[config.mk]
export PLATFORM = ihp-sg13g2
export DESIGN_NAME = line_buffer_initiator
export DESIGN_NICKNAME = d
export VERILOG_FILES = /design/src/rtl/pmem_types_pkg.sv /design/src/rtl/line_word_merge.sv /design/src/rtl/line_buffer_initiator.sv
export SDC_FILE = /design/constraint.sdc
export NUM_CORES = 1
export LEC_CHECK = 0
export BUFFER_PORTS_ARGS = -buffer_cell sg13g2_buf_2
export CORE_MARGIN = 20
export CORE_UTILIZATION = 56
export CTS_BUF_LIST = sg13g2_buf_8 sg13g2_buf_16
export DETAILED_ROUTE_END_ITERATION = 12
export PLACE_DENSITY = 0.81
export SKIP_CTS_REPAIR_TIMING = 1
export SYNTH_ARGS = -nofsm -noshare
export SYNTH_HDL_FRONTEND = slang
export SYNTH_SLANG_ARGS = --single-unit
export TNS_END_PERCENT = 20
[constraint.sdc]
create_clock -name clk -period 16.6 [get_ports clk]
set_clock_uncertainty 0.15 [all_clocks]
set_input_delay 0 -clock clk [delete_from_list [all_inputs] [get_ports clk]]
set_output_delay 0 -clock clk [all_outputs]
set_load 0.005 [all_outputs]
[src/rtl/pmem_types_pkg.sv]
// rtl/pmem_types_pkg.sv - shared widths, types and FSM states for the line buffer initiator
package pmem_types_pkg;

  localparam int ADDR_WIDTH     = 16;
  localparam int WORD_WIDTH     = 16;
  localparam int LINE_WIDTH     = 256;
  localparam int WORDS_PER_LINE = LINE_WIDTH / WORD_WIDTH;
  localparam int OFFSET_BITS    = $clog2(WORDS_PER_LINE);
  localparam int TAG_WIDTH      = ADDR_WIDTH - OFFSET_BITS;

  typedef logic [LINE_WIDTH-1:0]  line_t;
  typedef logic [WORD_WIDTH-1:0]  word_t;
  typedef logic [TAG_WIDTH-1:0]   tag_t;
  typedef logic [OFFSET_BITS-1:0] offset_t;
  typedef logic [ADDR_WIDTH-1:0]  addr_t;

  typedef enum logic [1:0] {
    IDLE,
    WRITEBACK,
    FILL,
    DONE
  } initiator_state_e;

  // Line-aligned pmem address for a tag.
  function automatic addr_t line_address(input tag_t tag);
    return {tag, {OFFSET_BITS{1'b0}}};
  endfunction

endpackage

[src/rtl/line_word_merge.sv]
// rtl/line_word_merge.sv - combinational word select and byte-enable merge into a cache line
//  line_i       in   256  current buffered line
//  offset       in   4    word index within the line
//  wdata        in   16   CPU write word
//  byte_enable  in   2    per-byte write enable
//  merged_line  out  256  line_i with the enabled bytes of wdata written at offset
//  rd_word      out  16   word at offset from line_i
module line_word_merge
  import pmem_types_pkg::*;
(
  input  line_t      line_i,
  input  offset_t    offset,
  input  word_t      wdata,
  input  logic [1:0] byte_enable,
  output line_t      merged_line,
  output word_t      rd_word
);

  // Unrolled compare per word keeps every slice constant-indexed.
  always_comb begin
    rd_word     = '0;
    merged_line = line_i;
    for (int k = 0; k < WORDS_PER_LINE; k++) begin
      if (offset == offset_t'(k)) begin
        rd_word = line_i[k*WORD_WIDTH +: WORD_WIDTH];
        if (byte_enable[0]) merged_line[k*WORD_WIDTH +: 8]     = wdata[7:0];
        if (byte_enable[1]) merged_line[k*WORD_WIDTH + 8 +: 8] = wdata[15:8];
      end
    end
  end

endmodule

[src/rtl/line_buffer_initiator.sv]
// rtl/line_buffer_initiator.sv - 16-bit CPU word port onto 256-bit pmem lines via one write-back line buffer
//  clk, rst                     clock, asynchronous active-high reset
//  mem_read/mem_write           CPU request, held until mem_resp
//  mem_address/mem_wdata        word address {tag, offset}, write word
//  mem_byte_enable              per-byte write enable
//  mem_resp/mem_rdata           one-cycle completion pulse, read word
//  pmem_read/pmem_write         line request towards memory, held until pmem_resp
//  pmem_address/pmem_wdata      line address {tag, 4'b0}, line being written back
//  pmem_resp/pmem_rdata         memory completion pulse, fill line
module line_buffer_initiator
  import pmem_types_pkg::*;
(
  input  logic        clk,
  input  logic        rst,
  input  logic        mem_read,
  input  logic        mem_write,
  input  logic [15:0] mem_address,
  input  logic [15:0] mem_wdata,
  input  logic [1:0]  mem_byte_enable,
  output logic        mem_resp,
  output logic [15:0] mem_rdata,
  output logic        pmem_read,
  output logic        pmem_write,
  output logic [15:0] pmem_address,
  output logic [255:0] pmem_wdata,
  input  logic        pmem_resp,
  input  logic [255:0] pmem_rdata
);

  initiator_state_e state_q, state_d;
  logic  valid_q, valid_d;
  logic  dirty_q, dirty_d;
  tag_t  tag_q, tag_d;
  line_t line_q, line_d;
  logic  mem_resp_q, mem_resp_d;
  word_t mem_rdata_q, mem_rdata_d;
  logic  pmem_read_q, pmem_read_d;
  logic  pmem_write_q, pmem_write_d;
  addr_t pmem_address_q, pmem_address_d;
  line_t pmem_wdata_q, pmem_wdata_d;

  tag_t  req_tag;
  logic  req_valid;
  logic  hit;
  line_t merged_line;
  word_t rd_word;

  assign req_tag   = mem_address[ADDR_WIDTH-1:OFFSET_BITS];
  assign req_valid = mem_read | mem_write;
  assign hit       = valid_q & (tag_q == req_tag);

  line_word_merge u_merge (
    .line_i      (line_q),
    .offset      (mem_address[OFFSET_BITS-1:0]),
    .wdata       (mem_wdata),
    .byte_enable (mem_byte_enable),
    .merged_line (merged_line),
    .rd_word     (rd_word)
  );

  always_comb begin
    state_d        = state_q;
    valid_d        = valid_q;
    dirty_d        = dirty_q;
    tag_d          = tag_q;
    line_d         = line_q;
    mem_resp_d     = 1'b0;
    mem_rdata_d    = mem_rdata_q;
    pmem_read_d    = pmem_read_q;
    pmem_write_d   = pmem_write_q;
    pmem_address_d = pmem_address_q;
    pmem_wdata_d   = pmem_wdata_q;

    unique case (state_q)
      IDLE: begin
        if (req_valid) begin
          if (hit) begin
            if (mem_write) begin
              // A write with no byte enables still marks the line dirty.
              line_d  = merged_line;
              dirty_d = 1'b1;
            end else begin
              mem_rdata_d = rd_word;
            end
            mem_resp_d = 1'b1;
            state_d    = DONE;
          end else if (dirty_q) begin
            pmem_write_d   = 1'b1;
            pmem_address_d = line_address(tag_q);
            pmem_wdata_d   = line_q;
            state_d        = WRITEBACK;
          end else begin
            pmem_read_d    = 1'b1;
            pmem_address_d = line_address(req_tag);
            state_d        = FILL;
          end
        end
      end

      WRITEBACK: begin
        if (pmem_resp) begin
          dirty_d        = 1'b0;
          pmem_write_d   = 1'b0;
          pmem_read_d    = 1'b1;
          pmem_address_d = line_address(req_tag);
          state_d        = FILL;
        end
      end

      FILL: begin
        if (pmem_resp) begin
          // The tag comes from the live request; IDLE then completes it as a hit.
          line_d      = pmem_rdata;
          tag_d       = req_tag;
          valid_d     = 1'b1;
          dirty_d     = 1'b0;
          pmem_read_d = 1'b0;
          state_d     = IDLE;
        end
      end

      DONE: begin
        // The CPU still holds the finished request this cycle; skip it.
        state_d = IDLE;
      end

      default: state_d = IDLE;
    endcase
  end

  always_ff @(posedge clk or posedge rst) begin
    if (rst) begin
      state_q        <= IDLE;
      valid_q        <= 1'b0;
      dirty_q        <= 1'b0;
      tag_q          <= '0;
      line_q         <= '0;
      mem_resp_q     <= 1'b0;
      mem_rdata_q    <= '0;
      pmem_read_q    <= 1'b0;
      pmem_write_q   <= 1'b0;
      pmem_address_q <= '0;
      pmem_wdata_q   <= '0;
    end else begin
      state_q        <= state_d;
      valid_q        <= valid_d;
      dirty_q        <= dirty_d;
      tag_q          <= tag_d;
      line_q         <= line_d;
      mem_resp_q     <= mem_resp_d;
      mem_rdata_q    <= mem_rdata_d;
      pmem_read_q    <= pmem_read_d;
      pmem_write_q   <= pmem_write_d;
      pmem_address_q <= pmem_address_d;
      pmem_wdata_q   <= pmem_wdata_d;
    end
  end

  assign mem_resp     = mem_resp_q;
  assign mem_rdata    = mem_rdata_q;
  assign pmem_read    = pmem_read_q;
  assign pmem_write   = pmem_write_q;
  assign pmem_address = pmem_address_q;
  assign pmem_wdata   = pmem_wdata_q;

endmodule

# Word level (Yosys, flattened, before mapping)
# Cells that the tools add are included.
# totals
reg_bits	563
inputBits	295
output_inout_bits	291
# op_classes
n_eq_ne	46
mux	67
bitwise	4
reduce_logical	47
# ops
cell	count
two-way mux 256 bit	4
two-way mux 16 bit	36
case mux 256 bit (2 select lines)	1
AND reduction 7 bit	32
inequality test 2 x 1 -> 1 bit (second input constant)	17
equality test 4 bit (second input constant)	8
case mux 16 bit (2 select lines)	1
inequality test 2 bit (second input constant)	10
equality test 4 x 3 -> 1 bit (second input constant)	4
two-way mux 8 bit	2
two-way mux 1 bit	14
equality test 12 bit	1
AND reduction 4 bit	3
two-way mux 2 bit	5
AND reduction 5 bit	2
equality test 4 x 2 -> 1 bit (second input constant)	2
case mux 2 bit (4 select lines)	1
AND reduction 6 bit	1
nonzero test 2 bit	3
equality test 2 bit (second input constant)	2
equality test 4 x 1 -> 1 bit (second input constant)	1
zero test 4 bit	1
case mux 1 bit (2 select lines)	2
case mux 1 bit (3 select lines)	1
9 further kinds	10

# Depth between registers and ports, before layout
# Gate-level depths: netlist of the first run.
# logic_depth
ltp_word	17
depth_mapped	9
mapped_depth_nobuf	6

# By module
# From an unflattened synthesis of the first run, not the netlist that was laid out.
# hier_totals
hier_cells	2271
hier_area_um2	55379.9
# modules_own_cells
module	n_inst	cells_each	area_per_inst_um2
line_buffer_initiator	1	1546	45358.1
line_word_merge	1	725	10021.8

# Least setup slack after synthesis of the first run
# Ideal clock, no wire load.
# synth_timing
kind	register to register
start	register tag_q[2]
end	register mem_rdata_q[5] (netlist: mem_rdata[5])
t_arrival_ns	1.195
required_time_ns	16.328
path_slack_ns	15.133
stages_incl_launch_ff	9
path_buffers	3
cell_sequence	dfrbpq_1 xnor2_1 nand4_1 nor4_2 buf_8 and4_1 buf_8 buf_16 mux2_1
# synth_via
elab_chain_cells	3
# synth_rtl
element	line_no	rtl
start: declaration	line_buffer_initiator.sv:33	tag_t tag_q, tag_d;
start signal: assignment	line_buffer_initiator.sv:148	tag_q <= tag_d;
equality test 12 bit	line_buffer_initiator.sv:50	assign hit = valid_q & (tag_q == req_tag);
bitwise AND 1 bit	line_buffer_initiator.sv:50	
AND reduction 4 bit (no line)	--	
end signal: assignment	line_buffer_initiator.sv:151	mem_rdata_q <= mem_rdata_d;
end: declaration	line_buffer_initiator.sv:36	word_t mem_rdata_q, mem_rdata_d;
# Every way passes these cells.
# A chain may end at the register's enable or synchronous reset.

# Worst setup path in the final report of the first run
# layout_timing
start	input port mem_write
end	register pmem_wdata_q[175] (netlist: pmem_wdata[175])
# layout_via
elab_chain_cells	2
# layout_rtl
element	line_no	rtl
start: declaration	line_buffer_initiator.sv:16	input logic mem_write,
bitwise OR 1 bit	line_buffer_initiator.sv:49	assign req_valid = mem_read | mem_write;
AND reduction 4 bit (no line)	--	
end signal: assignment	line_buffer_initiator.sv:155	pmem_wdata_q <= pmem_wdata_d;
end: declaration	line_buffer_initiator.sv:40	line_t pmem_wdata_q, pmem_wdata_d;
# Every way passes these cells.

==> metrics.csv, run 1 <==
stage,metric,value,unit
worst_setup_path,Reg2Reg Capture Point,pmem_wdata[175]$_DFFE_PP0P_,
floorplanning,# Taps,0,
logic_synthesis,Post-synth top flop,dfrbpq_1,
logic_synthesis,Post-Syn Area per Cell,23.8,µm²
cells_and_area,FILL cells,3218,
logic_synthesis,sequential area share after synthesis,0.560,
place,pre-CTS setup slack,14.06,ns
detailed_routing,# DRC,0,
logic_synthesis,Post-Syn Area,0.0489,mm²
worst_setup_path,CP max stage cell,dlygate4sd3_1,
logic_synthesis,post-synthesis simple-gate area fraction,0.0458,
sta,fin. max-slew vios,0,
cells_and_area,ant diodes,0,
floorplanning,Core ar.,0.0859,mm²
cells_and_area,most frequent cells in the layout,"mux2_1 (587), buf_2 (581), dfrbpq_1 (559)",
clocking,# H-tree levels,4,
clocking,clk buf depth,3,
sta,Final Cycle Share,0.165,
logic_synthesis,post-synth top area share,0.560,
worst_setup_path,Setup CP Type,in2reg,
worst_setup_path,flop2flop setup slack,13.97,ns
detailed_routing,Pre-Repair DR Iteration Count,6,
worst_setup_path,Worst Setup End Kind,flop,
sta,Setup Viol. Count Final,0,
cells_and_area,"most common cell after layout, fill and taps aside",mux2_1,
logic_synthesis,Yosys reg bits,559,
floorplanning,row count,77,
clocking,Clock Sinks,559,
cells_and_area,Synth-to-Final Area Change,27.8,%
worst_setup_path,Register-to-Register Path Depth,10,
logic_synthesis,mux contribution to synthesized area,0.221,
detailed_routing,initial detailed-routing violation count,2432,
place,Placer Congestion,0.652,
worst_setup_path,Worst Path Arrival,2.79,ns
detailed_routing,Vias/cell,7.40,
logic_synthesis,Synth Warn #,1,
pwr,Pint,0.00324,W
floorplanning,Boundary Pins,586,
cells_and_area,share of layout cells above drive strength 1,0.234,
worst_setup_path,CP required,16.65,ns
worst_setup_path,cell family with most CP delay,buffers and inverters,
floorplanning,Die H,336,µm
floorplanning,Chip Width,336,µm
pwr,Switching Share,0.213,
worst_setup_path,CP dominant cell by count,buf_1,
logic_synthesis,Netlist cell types,35,
place,port buffer count,581,
global_route,gr ovfl total,0,
global_route,vias in the first global route,20921,
floorplanning,Starting Density,0.569,
logic_synthesis,XOR/XNOR Fraction of Synth Area,0.00356,
detailed_routing,Avg WL per Cell,51.4,µm
floorplanning,Die Footprint,0.113,mm²
sta,worst rel slew slack,0.780,
worst_setup_path,Max stage delay on crit path,0.41,ns
worst_hold_path,Tightest Hold Check Type,in2reg,
worst_hold_path,Worst Hold End,mem_rdata[1]$_DFFE_PP0P_,
logic_synthesis,post-synthesis cell count,2058,
pwr,Comb power frac,0.118,
sta,Final min period,2.74,ns
detailed_routing,Via Count,23043,
pwr,P_leak,2090,nW
global_route,first-pass GRT wire length,201000,µm
worst_setup_path,Crit path buffers/inverters,8,
job,max-cap viol count,0,
status,violated checks,fanout limit,
sta,max-fanout violation count,1,
sta,Final Worst Setup Slack,13.86,ns
global_route,antenna violations before repair,0,
clocking,CTS Buf Count,87,
pwr,Power per Cell Area,65.9,mW/mm²
cells_and_area,nets,3398,
worst_setup_path,worst path cell trace,dlygate4sd3_1 > buf_2 > nor2_1 > dlygate4sd3_1 > nand2b_2 > nor3_2 > buf_1 > buf_1 > buf_1 > buf_1 > buf_1 > mux2_1,
logic_synthesis,cell taking the most area after synthesis,dfrbpq_1,
worst_hold_path,min-delay src,mem_address[2],
logic_synthesis,post-synthesis compound-gate area fraction,0.106,
clocking,CTS tree,built,
pwr,Max VDD drop,0.00428,V
logic_synthesis,main combinational cell family by area after synthesis,multiplexers,
pwr,net switching power,0.000876,W
worst_setup_path,Critical R2R Launch,tag_q[2]$_DFFE_PP0P_,
worst_setup_path,element type at the critical path start,input port,
sta,RSZ-0062 raised after global routing,false,
worst_hold_path,Hold Path Cell Cnt,5,
sta,Max Clk Rate,0.365,GHz
worst_setup_path,"Max FO, Critical Path",8,
place,post-DP HPWL,121000,µm
clocking,CTS Root Cell,buf_16,
sta,Fin. Hold Viols,0,
clocking,Worst-Skew Late Latency,0.33,ns
sta,setup TNS,0,ns
global_route,GRT Overall Usage,0.165,
global_route,largest net degree at the start of global routing,17,
logic_synthesis,synth top area cells,"dfrbpq_1 (56%), mux2_1 (22%), a21o_1 (6.8%), buf_8 (2.8%), a22oi_1 (1.7%)",
status,outcome,"complete, but fails checks",
detailed_routing,DRT Wirelength,160000,µm
pwr,power share of the clock group,0.312,
clocking,clock slew at reported path FFs,0.03,ns
pwr,Seq pwr share,0.570,
detailed_routing,antenna-violating nets left,0,
sta,Worst-Margin Slew,0.552,ns
worst max-delay path by stage:
stage | startpoint | to | cells past startpoint
4_1_cts | tag_q[2]$_DFFE_PP0P_ | pmem_wdata[176]$_DFFE_PP0P_ | 10
3_3_place_gp | tag_q[2]$_DFFE_PP0P_ | pmem_wdata[54]$_DFFE_PP0P_ | 10
3_5_place_dp | tag_q[2]$_DFFE_PP0P_ | pmem_wdata[176]$_DFFE_PP0P_ | 10
2_1_floorplan | rst | dirty_q$_DFFE_PP0P_ | 1
5_1_grt | tag_q[2]$_DFFE_PP0P_ | pmem_wdata[175]$_DFFE_PP0P_ | 10
6_report | mem_write | pmem_wdata[175]$_DFFE_PP0P_ | 12
power groups by stage:
stage | logic [W] | clock network, W | registers (W)
finish | 0.000486 | 0.00129 | 0.00235
global placement | 0.000402 | 0 | 0.00235
CTS | 0.000416 | 0.00126 | 0.00234
detailed placement | 0.000412 | 0 | 0.00235
global route | 0.000511 | 0.00132 | 0.00236
floorplan | 0.000311 | 0 | 0.00227
flip-flops by register name (all words and copies together) (netlist names):
name	flops
line_q	256
pmem_write	1
mem_resp	1
pmem_read	1
dirty_q	1
pmem_address	12
valid_q	1
mem_rdata	16
tag_q	12
pmem_wdata	256
state_q	2
final cells by class:
cell class / count / area [µm²] / share of cell area
flip-flops and latches: 559 / 27400 / 0.438
multi-input cells: 1286 / 18400 / 0.294
repair buffers: 1154 / 12200 / 0.196
clock buffers: 97 / 4400 / 0.0704
inverters: 11 / 63.5 / 0.00102
tie cells: 4 / 29.0 / 0.000464
clock inverters: 1 / 5.44 / 0.0000871
kinds of logic (layout without fill, tap and decap cells):
logic type,count (synthesis),count (layout)
flops,559,559
compound gates,434,434
mux,591,591
other cells,1,4
buf+inv,212,1263
simple gates,249,249
xor+xnor,12,12
stage by stage:
step / util / power, W / area [µm²] / cells / hold slack (ns)
after floorplan: - / 0.00258 / 48900 / 2061 / -0.0187
after detailed placement: 0.618 / 0.00276 / 53100 / 2705 / 0.0652
after global placement: 0.618 / 0.00275 / 53100 / 2705 / 0.0662
final: 0.728 / 0.00412 / 62500 / 3112 / 0.0527
after CTS: 0.669 / 0.00401 / 57500 / 2803 / -0.306
after global routing: 0.728 / 0.00419 / 62500 / 3112 / 0.00720
synth_stat cells (5+ instances only):
| master | count |
|---|---|
| dfrbpq_1 | 559 |
| a22oi_1 | 78 |
| a21oi_2 | 14 |
| buf_4 | 44 |
| buf_2 | 71 |
| a21oi_1 | 36 |
| nor2_2 | 32 |
| nor4_1 | 10 |
| inv_1 | 9 |
| o21ai_1 | 29 |
| nand2_1 | 25 |
| nor2b_1 | 33 |
| xnor2_1 | 12 |
| buf_8 | 58 |
| a21o_1 | 263 |
| a221oi_1 | 14 |
| nand3_1 | 23 |
| buf_1 | 23 |
| nor2_1 | 65 |
| nand4_1 | 6 |
| mux2_1 | 587 |
| nand2b_1 | 28 |
| buf_16 | 5 |
| and2_1 | 9 |
tightest hold or removal path, cell delays in order:
cell and delay (ns):
buf_2 0.10, nand2_1 0.07, o21ai_1 0.14, nor4_1 0.07, a21oi_1 0.08
routing by layer:
layer,global-route usage,wire (µm)
Metal5,0.00152,868
Metal4,0.0147,14500
Metal3,0.268,68600
Metal2,0.391,76100
Note: power is estimated with default switching activity, not from simulation.
==> run 2, diff against run 1 <==
--- a/config.mk
+++ b/config.mk
@@ -7,10 +7,10 @@
 export LEC_CHECK = 0
 export BUFFER_PORTS_ARGS = -buffer_cell sg13g2_buf_2
 export CORE_MARGIN = 20
-export CORE_UTILIZATION = 56
+export CORE_UTILIZATION = 50
 export CTS_BUF_LIST = sg13g2_buf_8 sg13g2_buf_16
 export DETAILED_ROUTE_END_ITERATION = 12
-export PLACE_DENSITY = 0.81
+export PLACE_DENSITY = 0.76
 export SKIP_CTS_REPAIR_TIMING = 1
 export SYNTH_ARGS = -nofsm -noshare
 export SYNTH_HDL_FRONTEND = slang
==> constraint.sdc (replaced) <==
create_clock -name clk -period 2.51 [get_ports clk]
set_clock_uncertainty 0.15 [all_clocks]
set_input_delay 0 -clock clk [delete_from_list [all_inputs] [get_ports clk]]
set_output_delay 0 -clock clk [all_outputs]
set_load 0.005 [all_outputs]
==> metrics.csv, run 2 (synthesis gave the netlist of run 1 again) <==
stage,metric,value,unit,change
detailed_routing,Via Count,21902,,-5.0%
floorplanning,row count,82,,+6.5%
floorplanning,Starting Density,0.505,,-0.0643
worst_setup_path,Setup CP Type,reg2reg,,
global_route,grt Metal3 use,0.292,,+0.0236
detailed_routing,Avg WL per Cell,51.6,µm,+0.31%
place,port buffer count,581,,unchanged
global_route,vias in the first global route,20839,,-0.39%
global_route,GRT busiest layer,Metal2,,
worst_hold_path,Tightest Hold Check Type,in2reg,,
cells_and_area,Synth-to-Final Area Change,28.0,%,
place,post-DP HPWL,125000,µm,+3.0%
sta,Worst-Margin Slew,0.727,ns,+0.174 ns
pwr,P_leak,2760,nW,+32%
detailed_routing,Pre-Repair DR Iteration Count,5,,-1
worst_setup_path,"Max FO, Critical Path",8,,unchanged
detailed_routing,antenna-violating nets left,0,,unchanged
detailed_routing,Vias/cell,7.01,,-5.3%
cells_and_area,"most common cell after layout, fill and taps aside",buf_2,,
global_route,GR Util Metal2,0.314,,-0.0769
cells_and_area,Finished Layout Cells,3123,,+0.35%
sta,Fin. Hold Viols,0,,unchanged
global_route,gr ovfl total,0,,unchanged
sta,Setup Viol. Count Final,0,,unchanged
detailed_routing,# DRC,0,,unchanged
cells_and_area,ant diodes,0,,unchanged
detailed_routing,initial detailed-routing violation count,1942,,-20%
pwr,Power per Cell Area,434,mW/mm²,+560%
global_route,GRT Overall Usage,0.153,,-0.0129
sta,RSZ-0062 raised after global routing,false,,
sta,max-fanout violation count,1,,unchanged
sta,Final Cycle Share,0.886,,
clocking,clock slew at reported path FFs,0.02,ns,about the same
clocking,# H-tree levels,4,,unchanged
clocking,clk buf depth,3,,unchanged
clocking,Clock Sinks,559,,unchanged
cells_and_area,share of layout cells above drive strength 1,0.245,,+0.0104
job,max-cap viol count,0,,unchanged
pwr,Max VDD drop,0.00660,V,+54%
floorplanning,Die H,353,µm,+5.1%
sta,setup TNS,0,ns,unchanged
worst_setup_path,Register-to-Register Path Depth,9,,-1
floorplanning,Core ar.,0.0969,mm²,+13%
sta,Max Clk Rate,0.450,GHz,
global_route,antenna violations before repair,0,,unchanged
sta,worst rel slew slack,0.710,,-0.0694
floorplanning,Boundary Pins,586,,unchanged
status,outcome,"complete, but fails checks",,
floorplanning,Die Footprint,0.124,mm²,+11%
worst_setup_path,Worst Setup End Kind,flop,,
worst_setup_path,CP required,2.58,ns,-14.07 ns
global_route,largest net degree at the start of global routing,17,,unchanged
worst_hold_path,Hold Path Cell Cnt,4,,-1
clocking,CTS tree,built,,
status,violated checks,fanout limit,,
clocking,Worst-Skew Late Latency,0.35,ns,+0.02 ns
global_route,global-route Metal4 utilization,0.00493,,-0.00974
clocking,CTS Buf Count,87,,unchanged
worst_setup_path,Worst Path Arrival,2.29,ns,-0.50 ns
detailed_routing,DRT Wirelength,161000,µm,+0.67%
place,Post-Place Cells,2727,,+0.81%
sta,fin. max-slew vios,0,,unchanged
cells_and_area,nets,3409,,+0.32%
cells_and_area,most frequent cells in the layout,"buf_2 (610), mux2_1 (587), dfrbpq_1 (559)",,
floorplanning,# Taps,0,,unchanged
global_route,first-pass GRT wire length,201000,µm,+0.18%
place,Placer Congestion,0.654,,+0.25%
floorplanning,Chip Width,353,µm,+5.1%
clocking,CTS Root Cell,buf_16,,
sta,Final min period,2.22,ns,
worst_setup_path,element type at the critical path start,flop,,
## run 2: cell types whose count changed in the layout (fill, tap and decap cells not counted)
cell           previous run  this run
buf_1                   264       252
buf_8                     0         2
inv_1                    10         9
buf_4                     0         3
buf_2                   581       610
inv_8                     0         1
dlygate4sd3_1           309       298
## run 2: worst max-delay path, stage by stage (launching register included)
cell and delay [ns]:
dfrbpq_1 0.27, inv_1 0.12, nor2_2 0.15, buf_1 0.18, buf_2 0.21, buf_1 0.22, buf_1 0.20, a21o_1 0.14
dlygate4sd3_1 0.37, mux2_1 0.09
## run 2: per-layer routing
layer / share of wire / wire [µm] / vias to the layer above
Metal5: 0.0044 / 713 / -
Metal4: 0.048 / 7680 / 77
Metal3: 0.50 / 81000 / 998
Metal2: 0.45 / 71800 / 10842
Metal1: - / - / 9985
## run 2: final timing paths
kind                                   startpoint                           to  slack (ns)
setup / recovery           state_q[1]$_DFFE_PP0P_      line_q[111]$_DFFE_PP0P_        0.29
hold / removal                     mem_address[1]    mem_rdata[12]$_DFFE_PP0P_        0.03
setup reg to reg           state_q[1]$_DFFE_PP0P_      line_q[111]$_DFFE_PP0P_        0.29
hold reg to reg               valid_q$_DFFE_PP0P_          valid_q$_DFFE_PP0P_        0.13
max in group asynchronous                     rst  pmem_wdata[243]$_DFFE_PP0P_        1.02
min in group asynchronous                     rst    pmem_wdata[7]$_DFFE_PP0P_        0.30
## run 2: layout make-up
type | count | area, µm²
fillers | 4124 | 34200
flip-flops and latches | 559 | 27400
multi-input cells | 1286 | 18400
repair buffers | 1165 | 12300
clock buffers | 97 | 4400
inverters | 11 | 76.2
tie cells | 4 | 29.0
clock inverters | 1 | 5.44
## run 2: power by group
| group | total (W) | switching, W | internal (W) |
|---|---|---|---|
| clock network | 0.00844 | 0.00283 | 0.00561 |
| registers | 0.0155 | 0.00147 | 0.0140 |
| logic | 0.00320 | 0.00140 | 0.00179 |
| total | 0.0272 | 0.00571 | 0.0214 |
## run 2: per-stage QoR
stage	util	setup slack [ns]	power [W]	hold slack [ns]	cell area, µm²
floorplan	-	0.928	0.0167	-0.0187	48900
global placement	0.551	0.426	0.0182	0.0629	53300
detailed placement	0.551	0.395	0.0183	0.0693	53300
CTS	0.596	0.363	0.0266	-0.316	57800
global route	0.647	0.202	0.0277	0.00208	62600
finish	0.647	0.287	0.0272	0.0334	62600
==> run 3, diff against run 2 <==
--- a/config.mk
+++ b/config.mk
@@ -11,6 +11,7 @@
 export CTS_BUF_LIST = sg13g2_buf_8 sg13g2_buf_16
 export DETAILED_ROUTE_END_ITERATION = 12
 export PLACE_DENSITY = 0.76
+export RECOVER_POWER = 100
 export SKIP_CTS_REPAIR_TIMING = 1
 export SYNTH_ARGS = -nofsm -noshare
 export SYNTH_HDL_FRONTEND = slang
==> metrics.csv, run 3 (synthesis gave the netlist of run 1 again) <==
stage,metric,value,unit,change
clocking,clock slew at reported path FFs,0.03,ns,about the same
cells_and_area,ant diodes,0,,unchanged
floorplanning,Core ar.,0.0969,mm²,unchanged
place,post-DP HPWL,125000,µm,unchanged
cells_and_area,most frequent cells in the layout,"mux2_1 (587), dfrbpq_1 (559), buf_1 (559)",,
clocking,CTS Root Cell,buf_16,,
sta,Max Clk Rate,0.433,GHz,-3.7%
sta,max-fanout violation count,1,,unchanged
clocking,Clock Sinks,559,,unchanged
detailed_routing,Avg WL per Cell,51.6,µm,about the same
detailed_routing,Vias/cell,7.03,,+0.29%
worst_setup_path,Crit path buffers/inverters,1,,-5
floorplanning,Die H,353,µm,unchanged
sta,setup TNS,0,ns,unchanged
floorplanning,Boundary Pins,586,,unchanged
sta,Final Cycle Share,0.920,,+0.0342
global_route,GRT busiest layer,Metal2,,
sta,Final Worst Setup Slack,0.201,ns,-0.0858 ns
global_route,largest net degree at the start of global routing,17,,unchanged
sta,Fin. Hold Viols,0,,unchanged
sta,RSZ-0062 raised after global routing,false,,
worst_setup_path,cell family with most CP delay,simple AND/OR/NAND/NOR gates,,
clocking,Worst-Skew Late Latency,0.35,ns,about the same
cells_and_area,Util after Layout,0.639,,-0.00762
status,outcome,"complete, but fails checks",,
sta,Worst-Margin Slew,0.727,ns,+0.0000300 ns
detailed_routing,Via Count,21966,,+0.29%
cells_and_area,FILL cells,4337,,+5.2%
place,port buffer count,581,,unchanged
sta,Setup Viol. Count Final,0,,unchanged
worst_setup_path,Worst Path Arrival,2.38,ns,+0.09 ns
cells_and_area,Synth-to-Final Area Change,26.5,%,
worst_setup_path,Worst Setup End Kind,flop,,
clocking,clk buf depth,3,,unchanged
floorplanning,# Taps,0,,unchanged
worst_setup_path,element type at the critical path start,flop,,
worst_setup_path,CP max stage cell,nor2_1,,
sta,Final min period,2.31,ns,+0.0858 ns
job,max-cap viol count,0,,unchanged
detailed_routing,DRT Wirelength,161000,µm,about the same
global_route,gr ovfl total,0,,unchanged
pwr,P_leak,2750,nW,-0.31%
global_route,GR Util Metal2,0.314,,unchanged
worst_setup_path,worst path cell trace,xnor2_1 > nand4_1 > nor4_2 > buf_2 > a21oi_1 > nor2_1 > mux2_1,,
worst_setup_path,Setup CP Type,reg2reg,,
place,pre-CTS setup slack,0.395,ns,unchanged
clocking,CTS Buf Count,87,,unchanged
global_route,grt Metal3 use,0.292,,unchanged
floorplanning,Die Footprint,0.124,mm²,unchanged
worst_setup_path,CP required,2.58,ns,about the same
detailed_routing,# DRC,0,,unchanged
sta,hold slack,0.0278,ns,-0.00553 ns
pwr,Power per Cell Area,439,mW/mm²,+1.1%
cells_and_area,"most common cell after layout, fill and taps aside",mux2_1,,
floorplanning,Starting Density,0.505,,unchanged
detailed_routing,antenna-violating nets left,0,,unchanged
worst_hold_path,Tightest Hold Check Type,in2reg,,
detailed_routing,Pre-Repair DR Iteration Count,5,,unchanged
worst_setup_path,"Max FO, Critical Path",8,,unchanged
sta,fin. max-slew vios,0,,unchanged
pwr,Tot Pwr,0.0271,W,about the same
cells_and_area,share of layout cells above drive strength 1,0.136,,-0.109
clocking,# H-tree levels,4,,unchanged
pwr,Max VDD drop,0.00556,V,-16%
clocking,CTS tree,built,,
cells_and_area,nets,3409,,unchanged
worst_setup_path,flop2flop setup slack,0.20,ns,-0.09 ns
status,violated checks,fanout limit,,
place,Placer Congestion,0.654,,unchanged
floorplanning,row count,82,,unchanged
worst_setup_path,Max stage delay on crit path,0.47,ns,+0.10 ns
global_route,first-pass GRT wire length,201000,µm,unchanged
sta,worst rel slew slack,0.710,,about the same
global_route,GRT Overall Usage,0.153,,unchanged
global_route,global-route Metal4 utilization,0.00493,,unchanged
detailed_routing,initial detailed-routing violation count,1884,,-3.0%
floorplanning,Chip Width,353,µm,unchanged
global_route,antenna violations before repair,0,,unchanged
global_route,vias in the first global route,20839,,unchanged
-- run 3: changes by cell type in the layout (fill, tap and decap cells not counted), moves of 3 or more --
cell / before / now
buf_4: 3 / 0
nor2_2: 32 / 14
a21oi_2: 14 / 2
buf_2: 610 / 307
nor2_1: 65 / 83
buf_1: 252 / 559
a21oi_1: 36 / 48
-- run 3: final timing paths --
path,startpoint,depth (start not counted),to
min in group asynchronous,rst,4,pmem_wdata[7]$_DFFE_PP0P_
worst max-delay path,tag_q[6]$_DFFE_PP0P_,7,line_q[139]$_DFFE_PP0P_
max in group asynchronous,rst,7,pmem_wdata[152]$_DFFE_PP0P_
worst min register to register,valid_q$_DFFE_PP0P_,1,valid_q$_DFFE_PP0P_
worst max register to register,tag_q[6]$_DFFE_PP0P_,7,line_q[139]$_DFFE_PP0P_
worst min-delay path,mem_address[1],4,mem_rdata[12]$_DFFE_PP0P_
-- run 3: final cells by class --
type / count / area [µm²] / share of cell area
clock buffer: 97 / 4400 / 0.0711
clock inverter: 1 / 5.44 / 0.0000880
inverter: 11 / 63.5 / 0.00103
multi-input combinational: 1286 / 18300 / 0.295
sequential: 559 / 27400 / 0.443
tie: 4 / 29.0 / 0.000469
timing repair buffer: 1165 / 11700 / 0.190
-- run 3: tightest hold or removal path, stage by stage --
cell      delay (ns)
buf_2           0.10
buf_1           0.14
a221oi_1        0.16
a21oi_1         0.08
-- run 3: layer usage --
| layer | wire length [µm] | share of wire |
|---|---|---|
| Metal4 | 7810 | 0.048 |
| Metal3 | 81200 | 0.50 |
| Metal2 | 71500 | 0.44 |
| Metal5 | 586 | 0.0036 |
-- run 3: metrics by stage --
stage | std cells | cell area (µm²)
floorplan | 2061 | 48900
global placement | 2727 | 53300
detailed placement | 2727 | 53300
CTS | 2825 | 57800
global route | 3123 | 61900
finish | 3123 | 61900
-- run 3: power by group --
| group | total (W) | internal (W) | switching (W) |
|---|---|---|---|
| registers | 0.0155 | 0.0140 | 0.00148 |
| clock network | 0.00845 | 0.00561 | 0.00284 |
| logic | 0.00317 | 0.00177 | 0.00139 |
| total | 0.0271 | 0.0214 | 0.00571 |
